<file path="config.mk">
export PLATFORM = asap7
export DESIGN_NAME = noc_vc_output_port
export DESIGN_NICKNAME = d
export VERILOG_FILES = /design/src/rtl/noc_pkg.sv /design/src/rtl/noc_vc_fifo.sv /design/src/rtl/noc_vc_output_port.sv
export SDC_FILE = /design/constraint.sdc
export NUM_CORES = 1
export LEC_CHECK = 0
export ABC_AREA = 1
export ABC_CLOCK_PERIOD_IN_PS = 635
export BUFFER_PORTS_ARGS = -buffer_cell BUFx2_ASAP7_75t_R
export CAP_MARGIN = 30
export CORE_AREA = 1.2 1.2 15.6 15.8
export CORNER = WC
export DETAILED_ROUTE_END_ITERATION = 6
export DIE_AREA = 0 0 16.8 17
export GPL_ROUTABILITY_DRIVEN = 0
export PLACE_DENSITY = 0.81
export SLEW_MARGIN = 10
export SYNTH_ARGS = -nofsm -noshare
export SYNTH_HDL_FRONTEND = slang
export SYNTH_SLANG_ARGS = --single-unit
</file>
<file path="constraint.sdc">
# times in ps, capacitances in fF
create_clock -name clk -period 635 [get_ports clk]
set_input_delay 95.25 -clock clk [delete_from_list [all_inputs] [get_ports clk]]
set_output_delay 95.25 -clock clk [all_outputs]
set_load 1 [all_outputs]
</file>
<file path="src/rtl/noc_pkg.sv">
// Shared definitions for the NoC router output-port slice.
// Provides the default configuration constants, a helper for deriving
// VC id widths, the default flit / VC id types and the router port enum.
package noc_pkg;

  localparam int DEF_DATA_W     = 16;
  localparam int DEF_NUM_VC     = 2;
  localparam int DEF_FIFO_DEPTH = 4;
  localparam int DEF_CREDITS    = 4;

  // A VC id is always at least one bit wide, even with a single VC.
  function automatic int vc_width(input int num_vc);
    return (num_vc <= 1) ? 1 : $clog2(num_vc);
  endfunction

  localparam int DEF_VC_W   = vc_width(DEF_NUM_VC);
  localparam int DEF_CRED_W = $clog2(DEF_CREDITS + 1);

  typedef logic [DEF_DATA_W-1:0] flit_t;
  typedef logic [DEF_VC_W-1:0]   vc_id_t;

  typedef enum logic [2:0] {
    PORT_N = 3'd0,
    PORT_S = 3'd1,
    PORT_E = 3'd2,
    PORT_W = 3'd3,
    PORT_L = 3'd4
  } port_e;

endpackage

</file>
<file path="src/rtl/noc_vc_fifo.sv">
// Single-clock FIFO holding the flits of one virtual channel.
// Ports:
//   clk, rst_n      clock, asynchronous active-low reset
//   push, din       write din when not full
//   pop, dout       dout is the head; pop advances it when not empty
//   full, empty     occupancy flags from the registered count
//   count           number of stored flits
module noc_vc_fifo #(
  parameter int DATA_W = 16,
  parameter int DEPTH  = 4
) (
  input  logic                       clk,
  input  logic                       rst_n,
  input  logic                       push,
  input  logic [DATA_W-1:0]          din,
  input  logic                       pop,
  output logic [DATA_W-1:0]          dout,
  output logic                       full,
  output logic                       empty,
  output logic [$clog2(DEPTH+1)-1:0] count
);

  localparam int PTR_W = $clog2(DEPTH);
  localparam int CNT_W = $clog2(DEPTH + 1);

  logic [DATA_W-1:0] mem_q [DEPTH];
  logic [DATA_W-1:0] mem_d [DEPTH];
  logic [PTR_W-1:0]  wr_ptr_q, wr_ptr_d;
  logic [PTR_W-1:0]  rd_ptr_q, rd_ptr_d;
  logic [CNT_W-1:0]  cnt_q, cnt_d;
  logic              do_push, do_pop;

  assign full    = (cnt_q == CNT_W'(DEPTH));
  assign empty   = (cnt_q == '0);
  assign count   = cnt_q;
  assign dout    = mem_q[rd_ptr_q];
  assign do_push = push && !full;
  assign do_pop  = pop && !empty;

  // DEPTH is a power of two, so the pointers wrap naturally.
  always_comb begin
    mem_d    = mem_q;
    wr_ptr_d = wr_ptr_q;
    rd_ptr_d = rd_ptr_q;
    if (do_push) begin
      mem_d[wr_ptr_q] = din;
      wr_ptr_d        = wr_ptr_q + 1'b1;
    end
    if (do_pop) begin
      rd_ptr_d = rd_ptr_q + 1'b1;
    end
    cnt_d = cnt_q + CNT_W'(do_push) - CNT_W'(do_pop);
  end

  always_ff @(posedge clk or negedge rst_n) begin
    if (!rst_n) begin
      mem_q    <= '{default: '0};
      wr_ptr_q <= '0;
      rd_ptr_q <= '0;
      cnt_q    <= '0;
    end else begin
      mem_q    <= mem_d;
      wr_ptr_q <= wr_ptr_d;
      rd_ptr_q <= rd_ptr_d;
      cnt_q    <= cnt_d;
    end
  end

endmodule

</file>
<file path="src/rtl/noc_vc_output_port.sv">
// Router output port with NUM_VC virtual channels.
// Flits from the crossbar are queued per VC; a round-robin arbiter picks one
// VC per cycle that has both a queued flit and a downstream credit, and the
// chosen flit is registered onto the link together with its VC id.
// Ports:
//   clk, rst        clock, asynchronous active-low reset
//   data_i, vc_i    crossbar flit and its target VC
//   port_en         write strobe for data_i
//   inc_credit_i    per-VC credit return (multi-hot allowed)
//   full            per-VC FIFO full flags
//   data_o, vc_o    link flit and VC id, held when nothing is sent
//   send_data       link valid: high for exactly one cycle per flit
//   credit_o        packed per-VC credit counters, VC0 in the LSBs
//   err_o           sticky protocol error (bad write or credit overflow)
// Link handshake: there is no ready; a flit is transferred on every cycle
// send_data is high, and flow control is carried entirely by credits.
module noc_vc_output_port
  import noc_pkg::*;
#(
  parameter int DATA_W     = DEF_DATA_W,
  parameter int NUM_VC     = DEF_NUM_VC,
  parameter int FIFO_DEPTH = DEF_FIFO_DEPTH,
  parameter int CREDITS    = DEF_CREDITS,
  localparam int VC_W      = vc_width(NUM_VC),
  localparam int CRED_W    = $clog2(CREDITS + 1)
) (
  input  logic                     clk,
  input  logic                     rst,
  input  logic [DATA_W-1:0]        data_i,
  input  logic [VC_W-1:0]          vc_i,
  input  logic                     port_en,
  input  logic [NUM_VC-1:0]        inc_credit_i,
  output logic [NUM_VC-1:0]        full,
  output logic [DATA_W-1:0]        data_o,
  output logic [VC_W-1:0]          vc_o,
  output logic                     send_data,
  output logic [NUM_VC*CRED_W-1:0] credit_o,
  output logic                     err_o
);

  localparam int CNT_W = $clog2(FIFO_DEPTH + 1);

  logic [NUM_VC-1:0] push, pop, fifo_full, fifo_empty, eligible;
  logic [CNT_W-1:0]  fifo_cnt [NUM_VC];
  logic [DATA_W-1:0] head     [NUM_VC];

  logic [CRED_W-1:0] credit_q [NUM_VC];
  logic [CRED_W-1:0] credit_d [NUM_VC];
  logic [VC_W-1:0]   rr_q, rr_d;
  logic [DATA_W-1:0] data_q, data_d;
  logic [VC_W-1:0]   vc_q, vc_d;
  logic              send_q, send_d;
  logic              err_q, err_d;

  logic              vc_ok, wr_err, cr_err, grant_valid;
  logic [VC_W-1:0]   grant_vc, cand;

  for (genvar gv = 0; gv < NUM_VC; gv++) begin : g_vc
    noc_vc_fifo #(
      .DATA_W (DATA_W),
      .DEPTH  (FIFO_DEPTH)
    ) u_fifo (
      .clk   (clk),
      .rst_n (rst),
      .push  (push[gv]),
      .din   (data_i),
      .pop   (pop[gv]),
      .dout  (head[gv]),
      .full  (fifo_full[gv]),
      .empty (fifo_empty[gv]),
      .count (fifo_cnt[gv])
    );
  end

  // Write decode. A write toward a full VC is dropped even if that VC is
  // popped in the same cycle: the crossbar must never target a full VC.
  always_comb begin
    vc_ok  = (int'(vc_i) < NUM_VC);
    push   = '0;
    wr_err = port_en && !vc_ok;
    for (int v = 0; v < NUM_VC; v++) begin
      full[v]     = (fifo_cnt[v] == CNT_W'(FIFO_DEPTH));
      eligible[v] = !fifo_empty[v] && (credit_q[v] != '0);
      if (port_en && vc_ok && (vc_i == VC_W'(v))) begin
        if (fifo_full[v]) wr_err  = 1'b1;
        else              push[v] = 1'b1;
      end
    end
  end

  // Round-robin: scan upward from rr_q with wrap, first eligible VC wins.
  always_comb begin
    grant_valid = 1'b0;
    grant_vc    = '0;
    cand        = '0;
    for (int i = 0; i < NUM_VC; i++) begin
      cand = VC_W'((int'(rr_q) + i) % NUM_VC);
      if (!grant_valid && eligible[cand]) begin
        grant_valid = 1'b1;
        grant_vc    = cand;
      end
    end
    pop = '0;
    for (int v = 0; v < NUM_VC; v++) begin
      pop[v] = grant_valid && (grant_vc == VC_W'(v));
    end
  end

  // Credits: a grant and a return on the same VC cancel out. A return that
  // would push a counter past CREDITS is ignored and flagged.
  always_comb begin
    cr_err = 1'b0;
    for (int v = 0; v < NUM_VC; v++) begin
      credit_d[v] = credit_q[v];
      if (inc_credit_i[v] && !pop[v]) begin
        if (credit_q[v] == CRED_W'(CREDITS)) cr_err      = 1'b1;
        else                                  credit_d[v] = credit_q[v] + 1'b1;
      end else if (pop[v] && !inc_credit_i[v]) begin
        credit_d[v] = credit_q[v] - 1'b1;
      end
      credit_o[v*CRED_W +: CRED_W] = credit_q[v];
    end
  end

  always_comb begin
    send_d = grant_valid;
    data_d = data_q;
    vc_d   = vc_q;
    rr_d   = rr_q;
    if (grant_valid) begin
      data_d = head[grant_vc];
      vc_d   = grant_vc;
      rr_d   = (int'(grant_vc) == NUM_VC - 1) ? '0 : grant_vc + 1'b1;
    end
    err_d = err_q | wr_err | cr_err;
  end

  always_ff @(posedge clk or negedge rst) begin
    if (!rst) begin
      credit_q <= '{default: CRED_W'(CREDITS)};
      rr_q     <= '0;
      data_q   <= '0;
      vc_q     <= '0;
      send_q   <= 1'b0;
      err_q    <= 1'b0;
    end else begin
      credit_q <= credit_d;
      rr_q     <= rr_d;
      data_q   <= data_d;
      vc_q     <= vc_d;
      send_q   <= send_d;
      err_q    <= err_d;
    end
  end

  assign data_o    = data_q;
  assign vc_o      = vc_q;
  assign send_data = send_q;
  assign err_o     = err_q;

endmodule

</file>
* Word level (Yosys, flattened, before mapping)
Index checks and enable logic that the tools add are counted.
** Storage, ports and cells
- Bits of input ports :: 22
- Output and inout port bits :: 27
- Flip-flop bits (word level) :: 168
- Word-level logic and storage cells :: 135
** Cells by class
- Mux-type cells :: 42
- Reduce and logical (&&, ||, !) cells :: 34
- Bitwise gates (word level) :: 9
- Order comparisons :: 9
- Equal/unequal tests :: 6
- Add/sub/neg operators :: 14
** Operator list (number)
- 16-bit 2-to-1 mux :: 9
- 64-bit bitwise mux :: 2
- 16-bit binary-select mux with 2-bit select :: 2
- 16-bit demux with 2-bit select :: 2
- 1-bit 2-to-1 mux :: 21
- 3-bit 2-to-1 mux :: 6
- 1-bit logical AND :: 17
- 3-bit equality test (second input constant) :: 4
- 3-bit >= comparator (second input constant) :: 4
- 2-bit inverter with 3-bit output :: 4
- 1-bit zero test :: 9
- 2-bit by 1-bit adder with 2-bit output (second input constant) :: 4
- 3-bit by 1-bit adder with 3-bit output :: 2
- 3-bit by 1-bit adder with 3-bit output (second input constant) :: 2
- 3-bit zero test :: 2
- 3-bit by 1-bit < comparator with 1-bit output (second input constant) :: 2
- 3-bit nonzero test :: 2
- 3-bit by 1-bit subtractor with 3-bit output :: 2
- 3-bit by 1-bit subtractor with 3-bit output (second input constant) :: 2
- 1-bit by 2-bit < comparator with 1-bit output (second input constant) :: 2
- 2-bit inequality test (second input constant) :: 2
- 2-bit AND reduction :: 2
- 2-bit nonzero test :: 2
- 1-bit adder (second input constant) :: 2
- 4 further kinds :: 6

* Logic depth before layout (Yosys ltp)
Gate-level depths: netlist (run 1).
- Word-level depth :: 17
- Mapped depth :: 11
- Gate-level depth less buffers :: 11

* Cells and area by module
Synthesis (run 1) repeated with hierarchy kept, for this count alone.
** Second synthesis, totals
- Cells, all modules :: 1046
- Area, all modules :: 144.269 sq um
** By module, submodules not included
- noc_vc_fifo (g_vc[1].u_fifo) :: times used 1, area an instance 62.971 sq um, cells an instance 457
- noc_vc_fifo (g_vc[0].u_fifo) :: times used 1, area an instance 58.670 sq um, cells an instance 423
- noc_vc_output_port :: times used 1, area an instance 22.628 sq um, cells an instance 166

* Worst setup path after synthesis (run 1)
No wires, ideal clock.
- Path kind :: register to register
- From :: register g_vc[1].u_fifo.cnt_q[1]
- To :: register g_vc[0].u_fifo.cnt_q[2]
- Required time :: 600.1 ps
- Setup slack :: 85.2 ps
- Arrival :: 514.9 ps
- Library setup time :: 34.9 ps
- Stages on the path, launching flop included :: 11
- Path through :: DFFASRHQNx1 > NAND2x2 > NOR2x1 > NOR2x1 > AOI21x1 > BUFx2 > BUFx2 > NAND2x1 > FAx1 > XOR2x2 > XOR2x2
** On the way
- Longest elaborated chain between the ends :: 13
** Ends and longest elaborated chain
- start: declaration :: line noc_vc_fifo.sv:30 : logic [CNT_W-1:0] cnt_q, cnt_d;
- start signal: assignment :: line noc_vc_fifo.sv:65 : cnt_q <= cnt_d;
- 3-bit zero test (*) :: line noc_vc_fifo.sv:34 : assign empty = (cnt_q == '0);
- 1-bit zero test (*) :: line noc_vc_output_port.sv:83 : eligible[v] = !fifo_empty[v] && (credit_q[v] != '0);
- 1-bit logical AND (*) :: line noc_vc_output_port.sv:83
- 1-bit 2-to-1 mux (not written as such) (2 in a row) :: line noc_vc_output_port.sv:98 : if (!grant_valid && eligible[cand]) begin
- 1-bit 2-to-1 mux :: line noc_vc_output_port.sv:98
- 1-bit zero test :: line noc_vc_output_port.sv:98
- 1-bit logical AND :: line noc_vc_output_port.sv:98
- 1-bit 2-to-1 mux :: line noc_vc_output_port.sv:98
- 1-bit inverter :: line noc_vc_output_port.sv:105 : pop[v] = grant_valid && (grant_vc == VC_W'(v));
- 1-bit logical AND (*) :: line noc_vc_output_port.sv:105
- 1-bit logical AND (*) :: line noc_vc_fifo.sv:38 : assign do_pop = pop && !empty;
- 3-bit by 1-bit subtractor with 3-bit output (*) :: line noc_vc_fifo.sv:52 : cnt_d = cnt_q + CNT_W'(do_push) - CNT_W'(do_pop);
- named net g_vc[0].u_fifo.cnt_d[2] :: line noc_vc_fifo.sv:30
- end signal: assignment :: line noc_vc_fifo.sv:65
- end: declaration :: line noc_vc_fifo.sv:30
Mark *: on every way through the listed nets, which the timed path passes. The rest lies on a longest branch. The select of a mux whose other input is x is not followed.
A chain may end at the register's enable or synchronous reset.

* Worst setup path in the final report (run 1)
- From :: register g_vc[0].u_fifo.cnt_q[1]
- To :: register credit_q, in the netlist credit_o[2]
** On the way
- Longest elaborated chain between the ends :: 15
** Ends and longest elaborated chain
- 3-bit zero test (*) :: line noc_vc_fifo.sv:34
- 1-bit zero test (*) :: line noc_vc_output_port.sv:83
- 1-bit logical AND (*) :: line noc_vc_output_port.sv:83
- 1-bit 2-to-1 mux (not written as such) (2 in a row) :: line noc_vc_output_port.sv:98
- 1-bit 2-to-1 mux :: line noc_vc_output_port.sv:98
- 1-bit zero test :: line noc_vc_output_port.sv:98
- 1-bit logical AND :: line noc_vc_output_port.sv:98
- 1-bit 2-to-1 mux :: line noc_vc_output_port.sv:98
- 1-bit inverter :: line noc_vc_output_port.sv:105
- 1-bit logical AND (*) :: line noc_vc_output_port.sv:105
- 1-bit zero test :: line noc_vc_output_port.sv:115 : if (inc_credit_i[v] && !pop[v]) begin
- 1-bit logical AND :: line noc_vc_output_port.sv:115
- 2-bit inequality test (no line) or 2-bit nonzero test (tied branches)
- 2-bit AND reduction (no line)
- end signal: assignment :: line noc_vc_output_port.sv:147 : credit_q <= credit_d;
- end: declaration :: line noc_vc_output_port.sv:47 : logic [CRED_W-1:0] credit_q [NUM_VC];
Mark *: on every way between the ends. The rest lies on a longest branch, timed or not. The select of a mux whose other input is x is not followed.

==> metrics, run 1 <==
Worst setup endpoint=credit_o[2]; Clock Skew=9.10 ps; pin count of the biggest net entering global routing=80; Crit-path slowest cell=DFFASRHQNx1; most frequent CP cell=NOR2x1; Worst Path Class, Setup=register to register; first-pass GRT wire length=between 3000 and 4000 µm; synthesized area=124 µm²; area delta synth->final=13.7%; M4 WL=around 280 µm; DP Wirelength=1500 µm; Initial Util=0.607; I/O Pins=49; PwrDens=10300 nW/µm²; fraction of layout cells with a size suffix above 1=0.204; Setup WS post-layout=about 84 ps; via/cell ratio=7.13; Seq cells post-synth=168; clk sink count=168; Cell Chain, Critical Path=NAND2x2 > NOR2x1 > NOR2x1 > OAI21x1 > NAND2x1 > FAx1 > INVx1 > OAI21x1 > NAND2x1 > NOR3x1 > NOR2x1; Reg clk slew, reported paths=roughly 28 ps; die width=16.8 µm; Worst Hold Class=input pin to register; GRT Total Usage=0.107; Place WS=90.8 ps; CORE AREA=slightly above 200 µm²; die footprint=approximately 290 µm²; Root Buffer=BUFx4; Arr. time, crit path=643 ps; Congestion Overflow GR=0; Worst path max stage delay=132 ps; cells after synthesis=831; Setup crit start kind=register; final setup fails=0; yosys warns=1; most frequent cells in the layout=168 x DFFASRHQNx1, 168 x TIEHIx1, 165 x AO21x1; P_leak=1160 nW; FF-to-FF Start=g_vc[0].u_fifo.count[1]; reg-to-reg endpoint=credit_o[2]; start point of the worst hold path=data_i[14]; slew margin rel.=0.238; fmax=between 1500 and 2000 MHz; Syn Area/Cell=0.150 µm²; Reg2Reg Depth=11; Seq/Total Area, Yosys=0.512; Routed WL=2400 µm; WL M2=814 µm; Num CTS Buffers=17; crit path max fanout=6; CTS max path bufs=2; worst slew pin tran=~240 ps; Critical Path Sink Type=register; PortBufs=48; Fin Setup TNS=0 ps; TritonCTS clock tree=done; status=finished, final reports clean; final period utilization=0.868; minimum clock period=551 ps; DRC errors left=0; Worst EP required=727 ps; DRT Pass-1 Iters=4; Hold Path Stages=2; Hold Vio Cnt, Final=0; FP Rows=53; vias=8208; routed len/inst=between 2 and 2.5 µm; maximum level of the CTS H-tree=4; FF-to-FF setup slack=84 ps; Max VDD drop=3.27 mV; Starting DRT DRC Count=280; WL M3=1240 µm; diode count=0; Pins Over Slew Limit=0; Chip Height=17 µm; RSZ-0062 raised after global routing=false; number of global-route vias before repair=7610; crit path from=g_vc[0].u_fifo.count[1]; NumNets Final=1057; Final ANT Viol Nets=0; layout filler cell count=approximately 1100; max-cap violation count=0; Yosys cell types=29; worst skew pair latency=127 ps
-- cells in the mapped netlist --
cell type / count / share of area
DFFASRHQNx1: 168 / 0.51
AO21x1: 165 / 0.12
NAND2x1: 127 / 0.089
NOR2x1: 83 / 0.058
OA21x2: 80 / 0.066
INVx1: 63 / 0.022
BUFx2: 27 / 0.016
OAI21x1: 23 / 0.022
XOR2x2: 17 / 0.022
AO32x1: 16 / 0.015
BUFx3: 10 / 0.0070
BUFx6f: 8 / 0.0094
NAND3x1: 7 / 0.0090
NOR2x2: 6 / 0.0070
AOI21x1: 5 / 0.0047
OR3x2: 5 / 0.0041
BUFx4f: 3 / 0.0028
FAx1: 3 / 0.0049
INVx2: 3 / 0.0014
NAND2x2: 2 / 0.0023
OR4x1: 2 / 0.0016
AND2x2: 1 / 0.00070
AND3x1: 1 / 0.00070
AO221x1: 1 / 0.0012
NOR3x1: 1 / 0.0013
OR2x2: 1 / 0.00070
OR3x1: 1 / 0.00070
TIEHIx1: 1 / 0.00035
XNOR2x2: 1 / 0.0013
-- per-stage QoR --
stage	hold WS, ps	instances	power, mW	area [µm²]	utilization
5_1_grt	9.94	1151	1.51	141	0.690
6_report	12.5	1151	1.45	141	0.690
4_1_cts	11.3	1151	1.45	141	0.690
3_5_place_dp	101	1118	1.24	135	0.660
3_3_place_gp	102	1118	1.23	135	0.660
2_1_floorplan	52.4	998	1.14	132	-
-- cells by family after synthesis --
logic type / Yosys count / share of synthesized area
AOI/OAI and AO/OA: 290 / 0.224
and+or+nand+nor: 237 / 0.176
xor gates and xnor gates: 18 / 0.0232
DFF: 168 / 0.512
adders and majority gates: 3 / 0.00493
buffers and inverters: 114 / 0.0587
other: 1 / 0.000352
-- state kept, by name (all words and copies together) (netlist names) --
signal and flops:
g_vc.u_fifo.mem_q 128, data_o 16, credit_o 6, g_vc.u_fifo.count 6
g_vc.u_fifo.rd_ptr_q 4, g_vc.u_fifo.wr_ptr_q 4, err_o 1, rr_q 1
send_data 1, vc_o 1
-- critical path, delay by kind of cell (launching register included) --
family,cells,cell delay [ps]
compound gates,2,80
fa+ha+maj,1,47
buf+inv,1,30
flops,1,132
simple gates,7,228
-- how the worst min path moves through the flow --
stage	end
finish	g_vc[1].u_fifo.mem_q[14]
global route	g_vc[1].u_fifo.mem_q[44]
detailed placement	g_vc[1].u_fifo.mem_q[18]
floorplan	credit_o[2]
CTS	g_vc[0].u_fifo.mem_q[43]
global placement	g_vc[1].u_fifo.mem_q[22]
-- timing repair --
action                                 in CTS  in global routing
hold buffers                                1                  0
setup buffers                               0                  0
gates resized for setup                     0                  0
endpoints found under the hold margin      22                  0
-- power breakdown --
group	switching, mW	leakage, nW	internal (mW)	total (mW)
logic	0.333	630	0.360	0.694
clock network	0.101	101	0.109	0.210
registers	0.106	426	0.441	0.548
total	0.540	1160	0.910	1.45
-- layout make-up --
cell class	count	area (µm²)	share of cell area
timing repair buffer	63	4.94	0.0350
clock buffer	20	3.85	0.0272
tap	106	3.09	0.0219
sequential	168	63.7	0.451
inverter	66	2.97	0.0211
multi-input combinational	548	53.3	0.377
clock inverter	12	2.13	0.0151
tie	168	7.35	0.0520
-- layer usage --
metal,global-route usage,vias to the layer above,part of all wire
M3,0.225,583,0.52
M7,0,-,0
M2,0.247,4602,0.34
M5,0.0245,0,0.025
M4,0.0251,63,0.12
M6,0,0,0
M1,-,2960,-
No activity file was read; power rests on OpenSTA's default activity.
==> inputs of run 2 (changes only) <==
--- a/config.mk
+++ b/config.mk
@@ -6,11 +6,12 @@
 export NUM_CORES = 1
 export LEC_CHECK = 0
 export ABC_AREA = 1
-export ABC_CLOCK_PERIOD_IN_PS = 635
+export ABC_CLOCK_PERIOD_IN_PS = 620
 export BUFFER_PORTS_ARGS = -buffer_cell BUFx2_ASAP7_75t_R
 export CAP_MARGIN = 30
 export CORE_AREA = 1.2 1.2 15.6 15.8
 export CORNER = WC
+export CTS_BUF_LIST = BUFx4_ASAP7_75t_R BUFx8_ASAP7_75t_R BUFx16f_ASAP7_75t_R
 export DETAILED_ROUTE_END_ITERATION = 6
 export DIE_AREA = 0 0 16.8 17
 export GPL_ROUTABILITY_DRIVEN = 0
==> constraint.sdc (replaced) <==
# times in ps, capacitances in fF
create_clock -name clk -period 620 [get_ports clk]
set_input_delay 93 -clock clk [delete_from_list [all_inputs] [get_ports clk]]
set_output_delay 93 -clock clk [all_outputs]
set_load 1 [all_outputs]
==> metrics, run 2 (synthesis gave the netlist of run 1 again) <==
clk sink count=roughly 170; Pins Over Slew Limit=0; WL M2=slightly above 800 µm; RSZ-0062 raised after global routing=false; Most flops, register=g_vc.u_fifo.mem_q; Fin Setup TNS=0 ps; area delta synth->final=15.8%; FF-to-FF setup slack=74 ps; Worst EP required=743 ps; Num CTS Buffers=17; vias=8390; fraction of layout cells with a size suffix above 1=0.223; P_leak=1220 nW; via/cell ratio=7.13; M4 WL=~290 µm; DP Wirelength=1560 µm; worst skew pair latency=161 ps; Hold Vio Cnt, Final=0; Initial Util=0.607; die footprint=between 200 and 300 µm²; Reg clk slew, reported paths=23 ps; Critical Path Sink Type=register; Congestion Overflow GR=0; die width=about 17 µm; minimum clock period=546 ps; pin count of the biggest net entering global routing=83; first-pass GRT wire length=3950 µm; PwrDens=10800 nW/µm²; diode count=0; final setup fails=0; layout filler cell count=about 1000; CORE AREA=around 200 µm²; CTS max path bufs=2; Worst Path Class, Setup=register to register; FP Rows=53; Routed WL=2480 µm; Chip Height=between 15 and 20 µm; Clock Skew=approximately 12 ps; I/O Pins=49; Largest register FFs=approximately 130; most frequent cells in the layout=168 x DFFASRHQNx1, 168 x TIEHIx1, 165 x AO21x1; fin area=roughly 140 µm²; GRT Total Usage=0.109; DRC errors left=0; number of global-route vias before repair=7632; Arr. time, crit path=669 ps; Worst Hold Class=input pin to register; worst slew pin tran=250 ps; fmax=1830 MHz; DRT Pass-1 Iters=4; TritonCTS clock tree=done; Starting DRT DRC Count=214; Root Buffer=BUFx4; Cell Chain, Critical Path=NAND2x2 > NOR2x1 > NOR2x1 > OAI21x1 > XNOR2x2 > NOR2x1 > FAx1 > XOR2x2 > XOR2x2; maximum level of the CTS H-tree=4; Final ANT Viol Nets=0; final period utilization=0.881; routed len/inst=2.10 µm; dpl cell area=136 µm²; cell family with most CP delay=XOR/XNOR gates; status=finished, final reports clean; buffer and inverter count on the worst path=0; max-cap violation count=0; PortBufs=48; Setup crit start kind=register; slew margin rel.=0.219; Worst path max stage delay=132 ps; NumNets Final=1083; Crit-path slowest cell=DFFASRHQNx1; most frequent CP cell=NOR2x1; Max VDD drop=3.29 mV; crit path max fanout=6; WL M3=1320 µm
==> run 2: cell types whose count changed in the layout (fill, tap and decap cells not counted), sizes merged <==
cell,change
BUF,+26
CKINVDC,-4
INV,+4
==> run 2: what timing repair did <==
item                                   in CTS  in global routing
hold buffers                               21                  0
setup buffers                               0                  0
endpoints found under the hold margin     212                  0
==> run 2: metal layers <==
metal / part of all wire / vias up / track usage
M1: - / 3012 / -
M2: 0.33 / 4732 / 0.249
M3: 0.53 / 581 / 0.236
M4: 0.12 / 65 / 0.0260
M5: 0.019 / 0 / 0.0207
M6: 0 / 0 / 0
M7: 0 / - / 0
==> run 2: final timing paths <==
check / start / to / cells after the start
max in group asynchronous: rst / g_vc[0].u_fifo.mem_q[60] / 5
worst max-delay path: g_vc[0].u_fifo.count[1] / g_vc[0].u_fifo.count[2] / 9
min in group asynchronous: rst / credit_o[2] / 5
worst max register to register: g_vc[0].u_fifo.count[1] / g_vc[0].u_fifo.count[2] / 9
worst min register to register: g_vc[1].u_fifo.mem_q[30] / g_vc[1].u_fifo.mem_q[30] / 2
worst min-delay path: data_i[12] / g_vc[1].u_fifo.mem_q[44] / 3
==> run 2: report_power, final <==
part	internal (mW)	switching [mW]
clock network	0.163	0.104
registers	0.452	0.108
logic	0.374	0.346
total	0.990	0.558
==> run 2: through the flow <==
| step | std cells | setup WS (ps) | utilization | power, mW | hold slack [ps] |
|---|---|---|---|---|---|
| floorplan | 998 | 70.2 | - | 1.17 | 50.2 |
| global placement | 1124 | 93.5 | 0.663 | 1.27 | 101 |
| detailed placement | 1124 | 81.7 | 0.663 | 1.28 | 102 |
| CTS | 1177 | 72.5 | 0.703 | 1.55 | 3.96 |
| global route | 1177 | 50.5 | 0.703 | 1.60 | 1.14 |
| finish | 1177 | 73.7 | 0.703 | 1.55 | 6.31 |
==> run 2: tightest hold or removal path, stage by stage <==
cell	delay, ps
BUFx2	23
BUFx2	38
AO21x1	36
==> run 2: area by class of cell <==
type / count / area [µm²] / share of cell area
inverter: 66 / 2.97 / 0.0207
multi-input combinational: 548 / 53.3 / 0.370
timing repair buffer: 89 / 7.01 / 0.0487
tap: 106 / 3.09 / 0.0215
tie: 168 / 7.35 / 0.0511
clock inverter: 12 / 0.933 / 0.00648
clock buffer: 20 / 5.61 / 0.0390
sequential: 168 / 63.7 / 0.443
